`src/rtl/fetch_sequencer_if.sv`:
```
// Hazard inputs and pipeline-control outputs exchanged between the IF-stage
// sequencer (slave) and the surrounding pipeline (master).
interface fetch_sequencer_if #(
  parameter int unsigned CNT_W = 16
);
  logic             ex_mem_pcsrc;
  logic             id_ex_memread;
  logic [4:0]       id_ex_rt;
  logic [31:0]      if_id_instr;
  logic             resume;
  logic             pc_write;
  logic             if_id_write;
  logic             if_id_flush;
  logic             id_ex_flush;
  logic             ex_mem_flush;
  logic [1:0]       state;
  logic             halted;
  logic [CNT_W-1:0] stall_cnt;
  logic [CNT_W-1:0] flush_cnt;

  modport master (
    output ex_mem_pcsrc, id_ex_memread, id_ex_rt, if_id_instr, resume,
    input  pc_write, if_id_write, if_id_flush, id_ex_flush, ex_mem_flush,
    input  state, halted, stall_cnt, flush_cnt
  );

  modport slave (
    input  ex_mem_pcsrc, id_ex_memread, id_ex_rt, if_id_instr, resume,
    output pc_write, if_id_write, if_id_flush, id_ex_flush, ex_mem_flush,
    output state, halted, stall_cnt, flush_cnt
  );
endinterface

```
`src/rtl/fetch_sequencer.sv`:
```
// Fetch-stage control FSM: boot hold, load-use stalls, branch flushes and
// HALT drain/resume, with saturating stall and flush event counters.
module fetch_sequencer #(
  parameter int unsigned BOOT_CYCLES  = 4,
  parameter int unsigned DRAIN_CYCLES = 3,
  parameter logic [5:0]  HALT_OP      = 6'b111111,
  parameter int unsigned CNT_W        = 16
) (
  input  logic             clk,
  input  logic             reset,
  fetch_sequencer_if.slave bus
);

  typedef enum logic [1:0] {
    ST_BOOT  = 2'b00,
    ST_RUN   = 2'b01,
    ST_DRAIN = 2'b10,
    ST_HALT  = 2'b11
  } state_e;

  localparam int unsigned MAX_CYC = (BOOT_CYCLES > DRAIN_CYCLES) ? BOOT_CYCLES : DRAIN_CYCLES;
  localparam int unsigned SEQ_W   = (MAX_CYC > 1) ? $clog2(MAX_CYC) : 1;
  localparam logic [SEQ_W-1:0] BOOT_LAST  = SEQ_W'(BOOT_CYCLES - 1);
  localparam logic [SEQ_W-1:0] DRAIN_LAST = SEQ_W'(DRAIN_CYCLES - 1);

  function automatic logic [CNT_W-1:0] sat_inc(input logic [CNT_W-1:0] v);
    return (&v) ? v : v + CNT_W'(1);
  endfunction

  state_e           state_q, state_d;
  logic [SEQ_W-1:0] seq_q, seq_d;
  logic [CNT_W-1:0] stall_cnt_q, stall_cnt_d;
  logic [CNT_W-1:0] flush_cnt_q, flush_cnt_d;

  logic       pc_write, if_id_write, if_id_flush, id_ex_flush, ex_mem_flush, halted;
  logic [4:0] rs, rt;
  logic       hazard, halt_det;
  logic       unused_imm;

  assign rs         = bus.if_id_instr[25:21];
  assign rt         = bus.if_id_instr[20:16];
  assign hazard     = bus.id_ex_memread && (bus.id_ex_rt != 5'd0) &&
                      ((bus.id_ex_rt == rs) || (bus.id_ex_rt == rt));
  assign halt_det   = (bus.if_id_instr[31:26] == HALT_OP);
  assign unused_imm = ^bus.if_id_instr[15:0];

  always_comb begin
    state_d      = state_q;
    stall_cnt_d  = stall_cnt_q;
    flush_cnt_d  = flush_cnt_q;
    pc_write     = 1'b0;
    if_id_write  = 1'b0;
    if_id_flush  = 1'b0;
    id_ex_flush  = 1'b0;
    ex_mem_flush = 1'b0;
    halted       = 1'b0;

    unique case (state_q)
      ST_BOOT: begin
        if_id_flush  = 1'b1;
        id_ex_flush  = 1'b1;
        ex_mem_flush = 1'b1;
        if (seq_q == BOOT_LAST) state_d = ST_RUN;
      end
      ST_RUN: begin
        if (bus.ex_mem_pcsrc) begin
          pc_write     = 1'b1;
          if_id_write  = 1'b1;
          if_id_flush  = 1'b1;
          id_ex_flush  = 1'b1;
          ex_mem_flush = 1'b1;
          flush_cnt_d  = sat_inc(flush_cnt_q);
        end else if (hazard) begin
          id_ex_flush = 1'b1;
          stall_cnt_d = sat_inc(stall_cnt_q);
        end else if (halt_det) begin
          id_ex_flush = 1'b1;
          state_d     = ST_DRAIN;
        end else begin
          pc_write    = 1'b1;
          if_id_write = 1'b1;
        end
      end
      ST_DRAIN: begin
        // An older taken branch still in EX/MEM squashes the pending HALT.
        if (bus.ex_mem_pcsrc) begin
          pc_write     = 1'b1;
          if_id_write  = 1'b1;
          if_id_flush  = 1'b1;
          id_ex_flush  = 1'b1;
          ex_mem_flush = 1'b1;
          flush_cnt_d  = sat_inc(flush_cnt_q);
          state_d      = ST_RUN;
        end else begin
          id_ex_flush = 1'b1;
          if (seq_q == DRAIN_LAST) state_d = ST_HALT;
        end
      end
      ST_HALT: begin
        halted = 1'b1;
        if (bus.resume) begin
          pc_write    = 1'b1;
          if_id_write = 1'b1;
          state_d     = ST_RUN;
        end
      end
      default: state_d = ST_BOOT;
    endcase

    if (state_d != state_q)
      seq_d = '0;
    else if ((state_q == ST_BOOT) || (state_q == ST_DRAIN))
      seq_d = seq_q + SEQ_W'(1);
    else
      seq_d = seq_q;
  end

  always_ff @(posedge clk or negedge reset) begin
    if (!reset) begin
      state_q     <= ST_BOOT;
      seq_q       <= '0;
      stall_cnt_q <= '0;
      flush_cnt_q <= '0;
    end else begin
      state_q     <= state_d;
      seq_q       <= seq_d;
      stall_cnt_q <= stall_cnt_d;
      flush_cnt_q <= flush_cnt_d;
    end
  end

  assign bus.pc_write     = pc_write;
  assign bus.if_id_write  = if_id_write;
  assign bus.if_id_flush  = if_id_flush;
  assign bus.id_ex_flush  = id_ex_flush;
  assign bus.ex_mem_flush = ex_mem_flush;
  assign bus.halted       = halted;
  assign bus.state        = state_q;
  assign bus.stall_cnt    = stall_cnt_q;
  assign bus.flush_cnt    = flush_cnt_q;

endmodule
```
`src/flat_wrapper.sv`:
```
// flat-port wrapper written by rule: the top's interface ports become plain ports
module fetch_sequencer_flat 
#(
  parameter int unsigned BOOT_CYCLES  = 4,
  parameter int unsigned DRAIN_CYCLES = 3,
  parameter logic [5:0]  HALT_OP      = 6'b111111,
  parameter int unsigned CNT_W        = 16
)
  (clk, reset, bus_ex_mem_pcsrc, bus_id_ex_memread, bus_id_ex_rt, bus_if_id_instr, bus_resume, bus_pc_write, bus_if_id_write, bus_if_id_flush, bus_id_ex_flush, bus_ex_mem_flush, bus_state, bus_halted, bus_stall_cnt, bus_flush_cnt);
  fetch_sequencer_if #(.CNT_W(CNT_W)) bus_i ();
  input  logic clk;
  input  logic reset;
  input wire logic [$bits(bus_i.ex_mem_pcsrc)-1:0] bus_ex_mem_pcsrc;
  input wire logic [$bits(bus_i.id_ex_memread)-1:0] bus_id_ex_memread;
  input wire logic [$bits(bus_i.id_ex_rt)-1:0] bus_id_ex_rt;
  input wire logic [$bits(bus_i.if_id_instr)-1:0] bus_if_id_instr;
  input wire logic [$bits(bus_i.resume)-1:0] bus_resume;
  output wire logic [$bits(bus_i.pc_write)-1:0] bus_pc_write;
  output wire logic [$bits(bus_i.if_id_write)-1:0] bus_if_id_write;
  output wire logic [$bits(bus_i.if_id_flush)-1:0] bus_if_id_flush;
  output wire logic [$bits(bus_i.id_ex_flush)-1:0] bus_id_ex_flush;
  output wire logic [$bits(bus_i.ex_mem_flush)-1:0] bus_ex_mem_flush;
  output wire logic [$bits(bus_i.state)-1:0] bus_state;
  output wire logic [$bits(bus_i.halted)-1:0] bus_halted;
  output wire logic [$bits(bus_i.stall_cnt)-1:0] bus_stall_cnt;
  output wire logic [$bits(bus_i.flush_cnt)-1:0] bus_flush_cnt;
  assign bus_i.ex_mem_pcsrc = bus_ex_mem_pcsrc;
  assign bus_i.id_ex_memread = bus_id_ex_memread;
  assign bus_i.id_ex_rt = bus_id_ex_rt;
  assign bus_i.if_id_instr = bus_if_id_instr;
  assign bus_i.resume = bus_resume;
  assign bus_pc_write = bus_i.pc_write;
  assign bus_if_id_write = bus_i.if_id_write;
  assign bus_if_id_flush = bus_i.if_id_flush;
  assign bus_id_ex_flush = bus_i.id_ex_flush;
  assign bus_ex_mem_flush = bus_i.ex_mem_flush;
  assign bus_state = bus_i.state;
  assign bus_halted = bus_i.halted;
  assign bus_stall_cnt = bus_i.stall_cnt;
  assign bus_flush_cnt = bus_i.flush_cnt;
  fetch_sequencer #(.BOOT_CYCLES(BOOT_CYCLES), .DRAIN_CYCLES(DRAIN_CYCLES), .HALT_OP(HALT_OP), .CNT_W(CNT_W)) u_core (.clk(clk), .reset(reset), .bus(bus_i));
endmodule
```
`config.mk`:
```
export PLATFORM = asap7
export DESIGN_NAME = fetch_sequencer_flat
export DESIGN_NICKNAME = d
export VERILOG_FILES = /design/src/rtl/fetch_sequencer_if.sv /design/src/rtl/fetch_sequencer.sv /design/src/flat_wrapper.sv
export SDC_FILE = /design/constraint.sdc
export NUM_CORES = 1
export LEC_CHECK = 0
export BUFFER_PORTS_ARGS = -buffer_cell BUFx2_ASAP7_75t_R
export CORE_MARGIN = 3
export CORE_UTILIZATION = 30
export CORNER = TC
export CTS_CLUSTER_DIAMETER = 10
export CTS_CLUSTER_SIZE = 40
export DETAILED_ROUTE_END_ITERATION = 8
export MAX_ROUTING_LAYER = M5
export PLACE_DENSITY = 0.63
export SKIP_CTS_REPAIR_TIMING = 1
export SYNTH_ARGS = -nofsm -noshare
export SYNTH_HDL_FRONTEND = slang
export SYNTH_SLANG_ARGS = --single-unit
```
`constraint.sdc`:
```
# times in ps, capacitances in fF
create_clock -name clk -period 750 [get_ports clk]
set_input_delay 112.5 -clock clk [delete_from_list [all_inputs] [get_ports clk]]
set_output_delay 112.5 -clock clk [all_outputs]
set_load 2 [all_outputs]
```
* Yosys cells after proc, flatten, opt, wreduce, memory -nomap -nowiden *
Index checks and enable logic that the tools add are counted.

operators by class
  $add $sub $neg = 3
  $mul = 0
  div/mod/pow operators = 0
  order comparisons = 0
  equality and inequality tests = 9
  shift operators = 0
  mux-type cells = 22
  bitwise logic cells = 3
  reductions and logical operators = 13

operators by type and width
  kind                                                              number
  16-bit by 1-bit adder with 16-bit output (second input constant)  2
  16-bit AND reduction                                              2
  2-bit 2-to-1 mux                                                  9
  5-bit == test                                                     2
  1-bit 2-to-1 mux                                                  9
  2-bit == test (second input constant)                             4
  2-bit case mux with 4 select lines                                1
  6-bit == test (second input constant)                             1
  5-bit nonzero test                                                1
  1-bit case mux with 2 select lines                                2
  4-bit AND reduction                                               1
  2-bit OR reduction                                                2
  1-bit inverter                                                    3
  1-bit case mux with 3 select lines                                1
  3-bit AND reduction                                               1
  2-bit by 1-bit adder with 2-bit output (second input constant)    1
  2-bit by 1-bit == test with 1-bit output (second input constant)  1
  1-bit logical AND                                                 2
  2-bit logical NOT                                                 1
  1-bit logical OR                                                  2
  2-bit inequality test                                             1
  2-bit nonzero test                                                1

word-level totals
  flip-flop bits (word level) = 36
  bits in latches = 0
  RAM bits = 0
  bits in read-only memories = 0
  bits of input ports = 42
  word-level logic and storage cells = 54
  memories = 0

* Depth between registers and ports, before layout *
Gate-level depths: netlist of the first run.

  word-level depth = 8
  gate-level depth with buffers = 7
  depth with buffers taken out = 5

* Least setup slack after synthesis of the first run *
Ideal clock, no wire load.

  path type = input port to output port
  from = input port bus_if_id_instr[21]
  to = output port bus_pc_write
  arrival time = 313.9 ps
  setup slack = 323.6 ps
  stages = 6
  buffers on the path = 1
  cell sequence = XOR2x2 -> OR5x1 -> AO21x1 -> AO21x1 -> OA211x2 -> BUFx2

between the ends
  word-level cells in the longest chain between the ends = 6

ends and longest elaborated chain
  element                             RTL line               RTL
  from (decl)                         flat_wrapper.sv:16     input wire logic [$bits(bus_i.if_id_instr)-1:0] bus_if_id_instr;
  5-bit == test                       fetch_sequencer.sv:43  ((bus.id_ex_rt == rs) || (bus.id_ex_rt == rt));
  1-bit logical OR                    fetch_sequencer.sv:43
  1-bit logical AND                   fetch_sequencer.sv:42  assign hazard = bus.id_ex_memread && (bus.id_ex_rt != 5'd0) &&
  1-bit 2-to-1 mux (2 in a row)       --
  1-bit case mux with 3 select lines  --
  to (decl)                           flat_wrapper.sv:18     output wire logic [$bits(bus_i.pc_write)-1:0] bus_pc_write;

No other way between the ends.

* Worst setup path in the final report of the first run *
  from = input port bus_id_ex_rt[1]
  to = output port bus_pc_write

between the ends
  word-level cells in the longest chain between the ends = 6

ends and longest elaborated chain
  element                                                       RTL line                                      RTL
  from (decl)                                                   flat_wrapper.sv:15                            input wire logic [$bits(bus_i.id_ex_rt)-1:0] bus_id_ex_rt;
  5-bit == test / 5-bit nonzero test (equally long branches)    fetch_sequencer.sv:43, fetch_sequencer.sv:42
  1-bit logical OR / 1-bit logical AND (equally long branches)  fetch_sequencer.sv:43, fetch_sequencer.sv:42
  1-bit logical AND (*)                                         fetch_sequencer.sv:42
  1-bit 2-to-1 mux (*)                                          fetch_sequencer.sv:73                         end else if (hazard) begin
  1-bit 2-to-1 mux (*)                                          fetch_sequencer.sv:66                         if (bus.ex_mem_pcsrc) begin
  1-bit case mux with 3 select lines (*)                        fetch_sequencer.sv:58                         unique case (state_q)

Mark *: on every way between the ends. The rest lies on a longest branch, timed or not.

==> impl_metrics.csv, run 1 <==
group,metric,value,unit
synthesis,ys_ff_latch,36,
setup_path,r2r_start,"u_core.bus.flush_cnt[0]",
placed_design,place_inst,375,
global_route,grt_use_total,4.24,%
cts,cts.htree.levels,2,
placed_design,pre_cts_slack,296,ps
sta,finalSetupViolCount,0,
setup_path,arrival,340,ps
global_route,grt_remaining_overflow,0,
sta,rsz0062_at_grt,"no",
sta,fin_crit_sh,60.3,%
sta,max_freq,2210,MHz
synthesis,synth_area_leaders,"DFFASRHQNx1 (44%), XNOR2x2 (10%), XOR2x2 (5.6%)",
detailed_routing,first_pass_iters,2,
floorplanning,initial_utilization,31.7,%
setup_path,crit_path_start,"bus_id_ex_rt[1]",
finish,diodes,0,
detailed_routing,ant_nets,0,
setup_path,criticalPathCategory,"input pin to output port",
setup_path,slowest_delay,50,ps
cts,root_buffer,"BUFx2",
outcome,status,"finished, final reports clean",
detailed_routing,drtIter0Drc,44,
detailed_routing,routed.top_layer,"M5",
power,peakVddDrop,0.00121,V
detailed_routing,m4_length,96,um
power,leakagePower,0.0289,uW
floorplanning,pin_count,82,
cts,cts_buffer_depth,2,
cts,cts.sinks,36,
finish,fin_nets,352,
setup_path,crit_chain,"BUFx2, XOR2x2, OR5x1, AO21x1, AO21x1, OA211x2, BUFx2",
floorplanning,dieArea,263,um^2
cts,clk_pin_slew,33,ps
synthesis,seq_area_frac_synth,43.6,%
finish,final_cell_mix,"BUFx2 (70), INVx1 (38), DFFASRHQNx1 (36), TIEHIx1 (36), XNOR2x2 (20)",
synthesis,syn_avg_cell_area,0.148,um^2
floorplanning,die_h,16.2,um
sta,tightest_slew,167,ps
detailed_routing,wl_m2,237,um
finish,final_common_cell,"BUFx2",
sta,hold_viol,0,
power,p_per_area,4410,mW/mm^2
synthesis,synth_cells,211,
synthesis,yosys_warnings,1,
floorplanning,core,98.7,um^2
sta,clock-skew-final,5.23,ps
global_route,grt_max_degree,37,
sta,fin_setup_tns,0,ps
hold_path,hold_class,"flop to flop",
floorplanning,chipWidth,16.2,um
synthesis,yosysTopAreaCellShare,43.6,%
setup_path,path_max_fanout,6,
placed_design,globalplace.congestion,0.586,
detailed_routing,avgRoutedWirePerCell,1.86,um
finish,drive_gt1_share,39.7,%
job,cap_violations,0,
finish,areaGrowthSynthToFinish,26.9,%
floorplanning,rows,36,
detailed_routing,drt_wl_total,711,um
global_route,grt_pass1_vias,2077,
synthesis,yosysUniqueCellTypes,27,
detailed_routing,route.detailed.drc,0,
synthesis,netlist_area,31.3,um^2
sta,final-max-slew-violation-count,0,
placed_design,numPortBuffers,65,
setup_path,end_kind,"output port",
synthesis,synth.largest_area_cell,"DFFASRHQNx1",
placed_design,post-dp-hpwl,595,um
global_route,grt_pass1_wl,1.11,mm
cts,clk_latency,52,ps
cts,cts_tree,"done",
sta,setup_slack,298,ps
hold_path,hp-start,"u_core.bus.flush_cnt[15]",
setup_path,start_kind,"input pin",
setup_path,slowest_stage,"OR5x1",
detailed_routing,vias,2199,
finish,final_cells,382,
placed_design,postPlaceCellArea,39.0,um^2
sta,max_slew_margin,47.9,%
sta,worst_hold_slack,58.1,ps
setup_path,path_buf_inv,2,
cts,cts_buffers,5,
finish,finalInstanceArea,39.7,um^2
setup_path,cp.required,638,ps
detailed_routing,vias_per_cell,5.76,
sta,fin_crit,452,ps
setup_path,crit_family,"compound AO/OA/AOI/OAI gates",
detailed_routing,wl_m3,331,um
## worst paths after layout
| path | end | slack, ps | depth (start not counted) |
|---|---|---|---|
| setup / recovery | bus_pc_write | 298 | 7 |
| hold / removal | u_core.bus.flush_cnt[15] | 58 | 1 |
| setup reg to reg | u_core.bus.flush_cnt[4] | 381 | 5 |
| hold reg to reg | u_core.bus.flush_cnt[15] | 58 | 1 |
| max in group asynchronous | u_core.bus.stall_cnt[4] | 627 | 1 |
| min in group asynchronous | u_core.bus.flush_cnt[9] | 83 | 1 |
## flip-flops by register name, indices dropped and copies added (netlist names)
signal and cells:
u_core.bus.flush_cnt 16, u_core.bus.stall_cnt 16, u_core.bus.state 2, u_core.seq_q 2
## power by group
| group | switching, uW | total, uW | internal, uW |
|---|---|---|---|
| clock network | 17.9 | 33.6 | 15.7 |
| logic | 34.5 | 70.4 | 35.9 |
| registers | 13.8 | 71.0 | 57.2 |
## per-stage QoR
stage	total power, uW	utilization (%)
finish	175	40.2
global route	183	40.2
floorplan	125	-
detailed placement	145	39.5
CTS	178	40.2
global placement	144	39.5
## Yosys cell counts
| master | number |
|---|---|
| XNOR2x2 | 20 |
| AO221x1 | 1 |
| AND3x1 | 1 |
| OA21x2 | 3 |
| INVx1 | 38 |
| MAJx2 | 1 |
| OR2x2 | 2 |
| OAI21x1 | 9 |
| AND2x2 | 7 |
| AO21x1 | 5 |
| BUFx2 | 6 |
| AND4x1 | 3 |
| OR3x1 | 14 |
| XOR2x2 | 11 |
| OR4x1 | 15 |
| BUFx6f | 1 |
| OR3x2 | 4 |
| AO32x1 | 1 |
| TIEHIx1 | 1 |
| NOR3x1 | 3 |
| NOR2x1 | 2 |
| DFFASRHQNx1 | 36 |
| OR5x1 | 11 |
| XNOR2x1 | 5 |
| NAND2x1 | 7 |
| BUFx3 | 1 |
| OA211x2 | 3 |
## routing by layer
layer	up-vias	GRT usage, %
M1	862	-
M2	1181	6.09
M3	111	6.27
M4	45	2.48
M5	0	1.20
M6	0	-
M7	-	-
## logic make-up (layout without fill, tap and decap cells)
kind of cell | Yosys count | count (layout) | share of synthesized area (%)
XOR/XNOR | 36 | 36 | 18.7
AND/OR/NAND/NOR | 69 | 69 | 22.0
buffers and inverters | 46 | 110 | 7.45
flip-flops | 36 | 36 | 43.6
adder cells (fa/ha/maj) | 1 | 1 | 0.419
AO/OA/AOI/OAI | 22 | 22 | 7.69
other | 1 | 36 | 0.140
## area by class of cell
class | count | area (um^2)
Multi-Input combinational cell | 128 | 15.3
Inverter | 38 | 1.66
Sequential cell | 36 | 13.6
Tap cell | 72 | 2.10
Tie cell | 36 | 1.57
Clock buffer | 7 | 0.714
Timing Repair Buffer | 65 | 4.74
Fill cell | 527 | 59.0
(Power assumes the default switching activity.)
==> run 2, diff against run 1 <==
- clock period: 750 -> 435 ps (I/O delays scaled with it)
==> run 2 against run 1 <==
Global-route usage is essentially flat. First-iteration DRC count shrank 30%. Largest cell class unchanged. Utilization is essentially flat. Count of clock-buffer cells in the layout grew 1. Combinational power grew 72%. Worst hold slack lost 21 ps. Critical path type is now flop to flop. Sequential share of layout area is essentially flat. Clock power grew 63%. Total power grew 70%.
==> impl_metrics.csv, run 2 (same netlist as run 1, synthesis figures left out) <==
group,metric,value,unit
outcome,status,"finished, final reports clean",
sta,rsz0062_at_grt,"no",
floorplanning,die_h,16.2,um
detailed_routing,vias_per_cell,5.70,
cts,cts.sinks,36,
sta,fin_crit_sh,84.3,%
setup_path,worstRegToRegCells,5,
detailed_routing,first_pass_iters,4,
sta,hold_viol,0,
finish,fin_nets,352,
finish,multiInputGateArea,15.3,um^2
sta,tightest_slew,163,ps
setup_path,start_kind,"flop",
sta,max_slew_margin,49.1,%
cts,cts_buffers,5,
cts,cts_buffer_depth,2,
floorplanning,chipWidth,16.2,um
global_route,grt_pass1_wl,1.11,mm
detailed_routing,vias,2184,
floorplanning,initial_utilization,31.7,%
power,p_per_area,7510,mW/mm^2
sta,clock-skew-final,4.20,ps
finish,fin_util,40.2,%
placed_design,numPortBuffers,65,
power,finalPower,298,uW
global_route,grt_pass1_vias,2138,
sta,setup_slack,68.5,ps
detailed_routing,ant_nets,0,
setup_path,path_max_fanout,14,
cts,cts.htree.levels,2,
sta,finalSetupViolCount,0,
detailed_routing,drtIter0Drc,31,
floorplanning,pin_count,82,
cts,clk_latency,51,ps
setup_path,rrSetupSlack,68,ps
global_route,grt_remaining_overflow,0,
floorplanning,rows,36,
job,cap_violations,0,
setup_path,arrival,402,ps
finish,final_common_cell,"BUFx2",
floorplanning,core,98.7,um^2
setup_path,end_kind,"flop",
detailed_routing,route.detailed.drc,0,
setup_path,cp.required,470,ps
setup_path,r2r_end,"u_core.bus.flush_cnt[4]",
hold_path,hold_class,"input pin to asynchronous set/reset pin",
finish,drive_gt1_share,39.9,%
sta,fin_crit,367,ps
placed_design,pre_cts_slack,72.3,ps
finish,fillers,520,
sta,final-max-slew-violation-count,0,
finish,regArea,13.6,um^2
sta,fin_setup_tns,0,ps
power,leakagePower,0.0288,uW
detailed_routing,avgRoutedWirePerCell,1.86,um
placed_design,globalplace.congestion,0.586,
finish,areaGrowthSynthToFinish,26.8,%
cts,root_buffer,"BUFx2",
floorplanning,dieArea,263,um^2
global_route,grt_max_degree,37,
cts,clk_pin_slew,31,ps
global_route,grt_use_total,4.26,%
cts,cts_tree,"done",
sta,max_freq,2730,MHz
setup_path,r2r_start,"u_core.bus.flush_cnt[0]",
finish,final_cell_mix,"BUFx2 (72), INVx1 (38), DFFASRHQNx1 (36), TIEHIx1 (36), XNOR2x2 (20)",
detailed_routing,drt_wl_total,711,um
power,peakVddDrop,0.00220,V
finish,diodes,0,
placed_design,post-dp-hpwl,588,um
setup_path,criticalPathCategory,"flop to flop",
-- run 2: metal layers --
metal  routed length, um  GRT usage, %
M6                     0             -
M7                     0             -
M2                   238          6.01
M5                    44          1.19
M3                   333          6.32
M4                    94          2.58
-- run 2: critical path, cell delays in order, from the launching register on --
cell	delay, ps
DFFASRHQNx1	82
OR5x1	69
OR5x1	66
OAI21x1	61
OR5x1	46
XNOR2x2	24
-- run 2: how the worst max path moves through the flow --
| stage | from | to | cells past startpoint |
|---|---|---|---|
| after floorplan | bus_if_id_instr[21] | bus_pc_write | 6 |
| after global placement | u_core.bus.flush_cnt[0] | u_core.bus.flush_cnt[4] | 5 |
| after detailed placement | u_core.bus.flush_cnt[0] | u_core.bus.flush_cnt[4] | 5 |
| after CTS | u_core.bus.flush_cnt[0] | u_core.bus.flush_cnt[4] | 5 |
| after global routing | u_core.bus.flush_cnt[0] | u_core.bus.flush_cnt[4] | 5 |
| final | u_core.bus.flush_cnt[0] | u_core.bus.flush_cnt[4] | 5 |
-- run 2: cell type report --
type                            instances  area share, %
Sequential cell                        36           34.4
Multi-Input combinational cell        128           38.5
Clock buffer                            8           1.73
Timing Repair Buffer                   65           11.9
Tie cell                               36           3.97
Tap cell                               72           5.29
Inverter                               38           4.19
-- run 2: stage by stage --
step	cells	hold slack, ps	area [um^2]
after floorplan	246	44.1	32.8
after global placement	375	58.7	39.0
after detailed placement	375	59.4	39.0
after CTS	383	36.9	39.7
after global routing	383	34.5	39.7
final	383	37.5	39.7
-- run 2: report_power, final --
part	internal, uW	switching, uW	total [uW]
Combinational	61.9	59.2	121
Sequential	98.6	23.8	122
Clock	23.9	30.9	54.8
==> run 3, diff against run 2 <==
- PLACE_DENSITY: 0.63 -> 0.65
- clock period: 435 -> 304 ps (I/O delays scaled with it)
==> run 3 against run 2 <==
Global-route usage increased by 0.14 points. Sequential cell count is the same. Final cell count up 6.8%. Non-clock buffer count increased by 26. Routed wire length rose by 3.4%. Critical path depth rose by 2. Combinational power rose by 90%. Largest power group is now combinational logic. Highest routed layer unchanged.
==> impl_metrics.csv, run 3 (same netlist as run 1, synthesis figures left out) <==
group,metric,value,unit
outcome,status,"finished, final reports clean",
finish,final_cells,409,
floorplanning,rows,36,
detailed_routing,drtIter0Drc,56,
setup_path,crit_path_start,"bus_id_ex_rt[3]",
global_route,grt_pass1_wl,1.14,mm
placed_design,globalplace.congestion,0.582,
sta,finalSetupViolCount,0,
finish,areaGrowthSynthToFinish,35.6,%
floorplanning,core,98.7,um^2
sta,tightest_slew,161,ps
finish,regArea,13.6,um^2
finish,drive_gt1_share,45.1,%
setup_path,end_kind,"output port",
placed_design,numPortBuffers,65,
cts,root_buffer,"BUFx2",
global_route,grt_use_total,4.40,%
sta,hold_viol,0,
cts,clk_latency,52,ps
detailed_routing,vias_per_cell,5.65,
setup_path,path_max_fanout,6,
detailed_routing,first_pass_iters,4,
power,swShare,36.7,%
sta,rsz0062_at_grt,"yes",
power,p_int,297,uW
detailed_routing,route.detailed.drc,0,
cts,clk_pin_slew,33,ps
finish,fin_nets,378,
setup_path,start_kind,"input pin",
finish,final_cell_mix,"BUFx2 (63), INVx1 (37), DFFASRHQNx1 (36), TIEHIx1 (36), BUFx3 (29)",
sta,final-max-slew-violation-count,0,
cts,cts.htree.levels,2,
finish,fillers,504,
global_route,grt_pass1_vias,2260,
setup_path,r2r_start,"u_core.bus.flush_cnt[3]",
power,peakVddDrop,0.00330,V
floorplanning,die_h,16.2,um
cts,cts_tree,"done",
floorplanning,dieArea,263,um^2
sta,fin_crit_sh,99.3,%
sta,worst_hold_slack,15.9,ps
placed_design,place_inst,393,
power,leakagePower,0.0339,uW
finish,multiInputGateArea,15.3,um^2
floorplanning,initial_utilization,31.7,%
global_route,grt_max_degree,37,
power,p_per_area,11100,mW/mm^2
setup_path,cp.required,258,ps
floorplanning,pin_count,82,
setup_path,arrival,256,ps
detailed_routing,drt_wl_total,735,um
sta,max_freq,3310,MHz
sta,max_slew_margin,49.7,%
setup_path,criticalPathCategory,"input pin to output port",
finish,final_common_cell,"BUFx2",
power,seq_power_share,34.3,%
sta,fin_setup_tns,0,ps
detailed_routing,ant_nets,0,
cts,cts_buffer_depth,2,
job,cap_violations,0,
floorplanning,chipWidth,16.2,um
finish,finalInstanceArea,42.4,um^2
power,p_sw,173,uW
finish,diodes,0,
detailed_routing,avgRoutedWirePerCell,1.80,um
sta,fin_crit,302,ps
sta,clock-skew-final,5.95,ps
cts,cts_buffers,5,
finish,fin_util,43.0,%
hold_path,hold_class,"input pin to asynchronous set/reset pin",
placed_design,post-dp-hpwl,606,um
global_route,grt_remaining_overflow,0,
power,combPwrFrac,49.0,%
power,p_clk_share,16.7,%
cts,cts.sinks,36,
detailed_routing,vias,2311,
placed_design,postPlaceCellArea,40.7,um^2
## run 3: critical path, stage by stage
cell and delay (ps):
BUFx3 17, XOR2x2 26, OR5x1 50, AO21x2 34
AO21x1 23, OA211x2 39, BUFx6f 20
## run 3: power groups by stage
stage | registers, uW | clock network (uW) | logic [uW]
global route | 163 | 85.0 | 245
CTS | 162 | 80.4 | 221
detailed placement | 165 | 0 | 220
global placement | 165 | 0 | 219
floorplan | 171 | 0 | 136
finish | 161 | 78.4 | 230
## run 3: final timing paths
check,endpoint,slack [ps],cells past startpoint
max in group asynchronous,u_core.bus.state[0],248,1
max,bus_if_id_write,2,7
min,u_core.bus.flush_cnt[9],16,1
min in group clk,u_core.bus.state[1],20,3
max reg2reg,u_core.bus.flush_cnt[6],3,6
min reg2reg,u_core.bus.flush_cnt[15],58,1
## run 3: through the flow
step | total power [uW] | worst slack [ps]
after floorplan | 308 | -20.4
after global placement | 384 | -14.4
after detailed placement | 386 | -14.9
after CTS | 463 | -15.2
after global routing | 493 | -5.41
final | 470 | 2.07
## run 3: final cells by class
cell class / instances / area share (%)
multi-input cells: 128 / 36.0
flip-flops and latches: 36 / 32.2
repair buffers: 91 / 17.6
well taps: 72 / 4.95
inverters: 38 / 3.95
tie cells: 36 / 3.71
clock buffers: 8 / 1.61
## run 3: metal layers
| layer | routed length, um | track usage, % | part of all wire (%) |
|---|---|---|---|
| M2 | 257 | 6.27 | 35 |
| M3 | 347 | 6.71 | 47 |
| M4 | 87 | 2.30 | 12 |
| M5 | 43 | 1.28 | 5.9 |
| M6 | 0 | - | 0 |
| M7 | 0 | - | 0 |
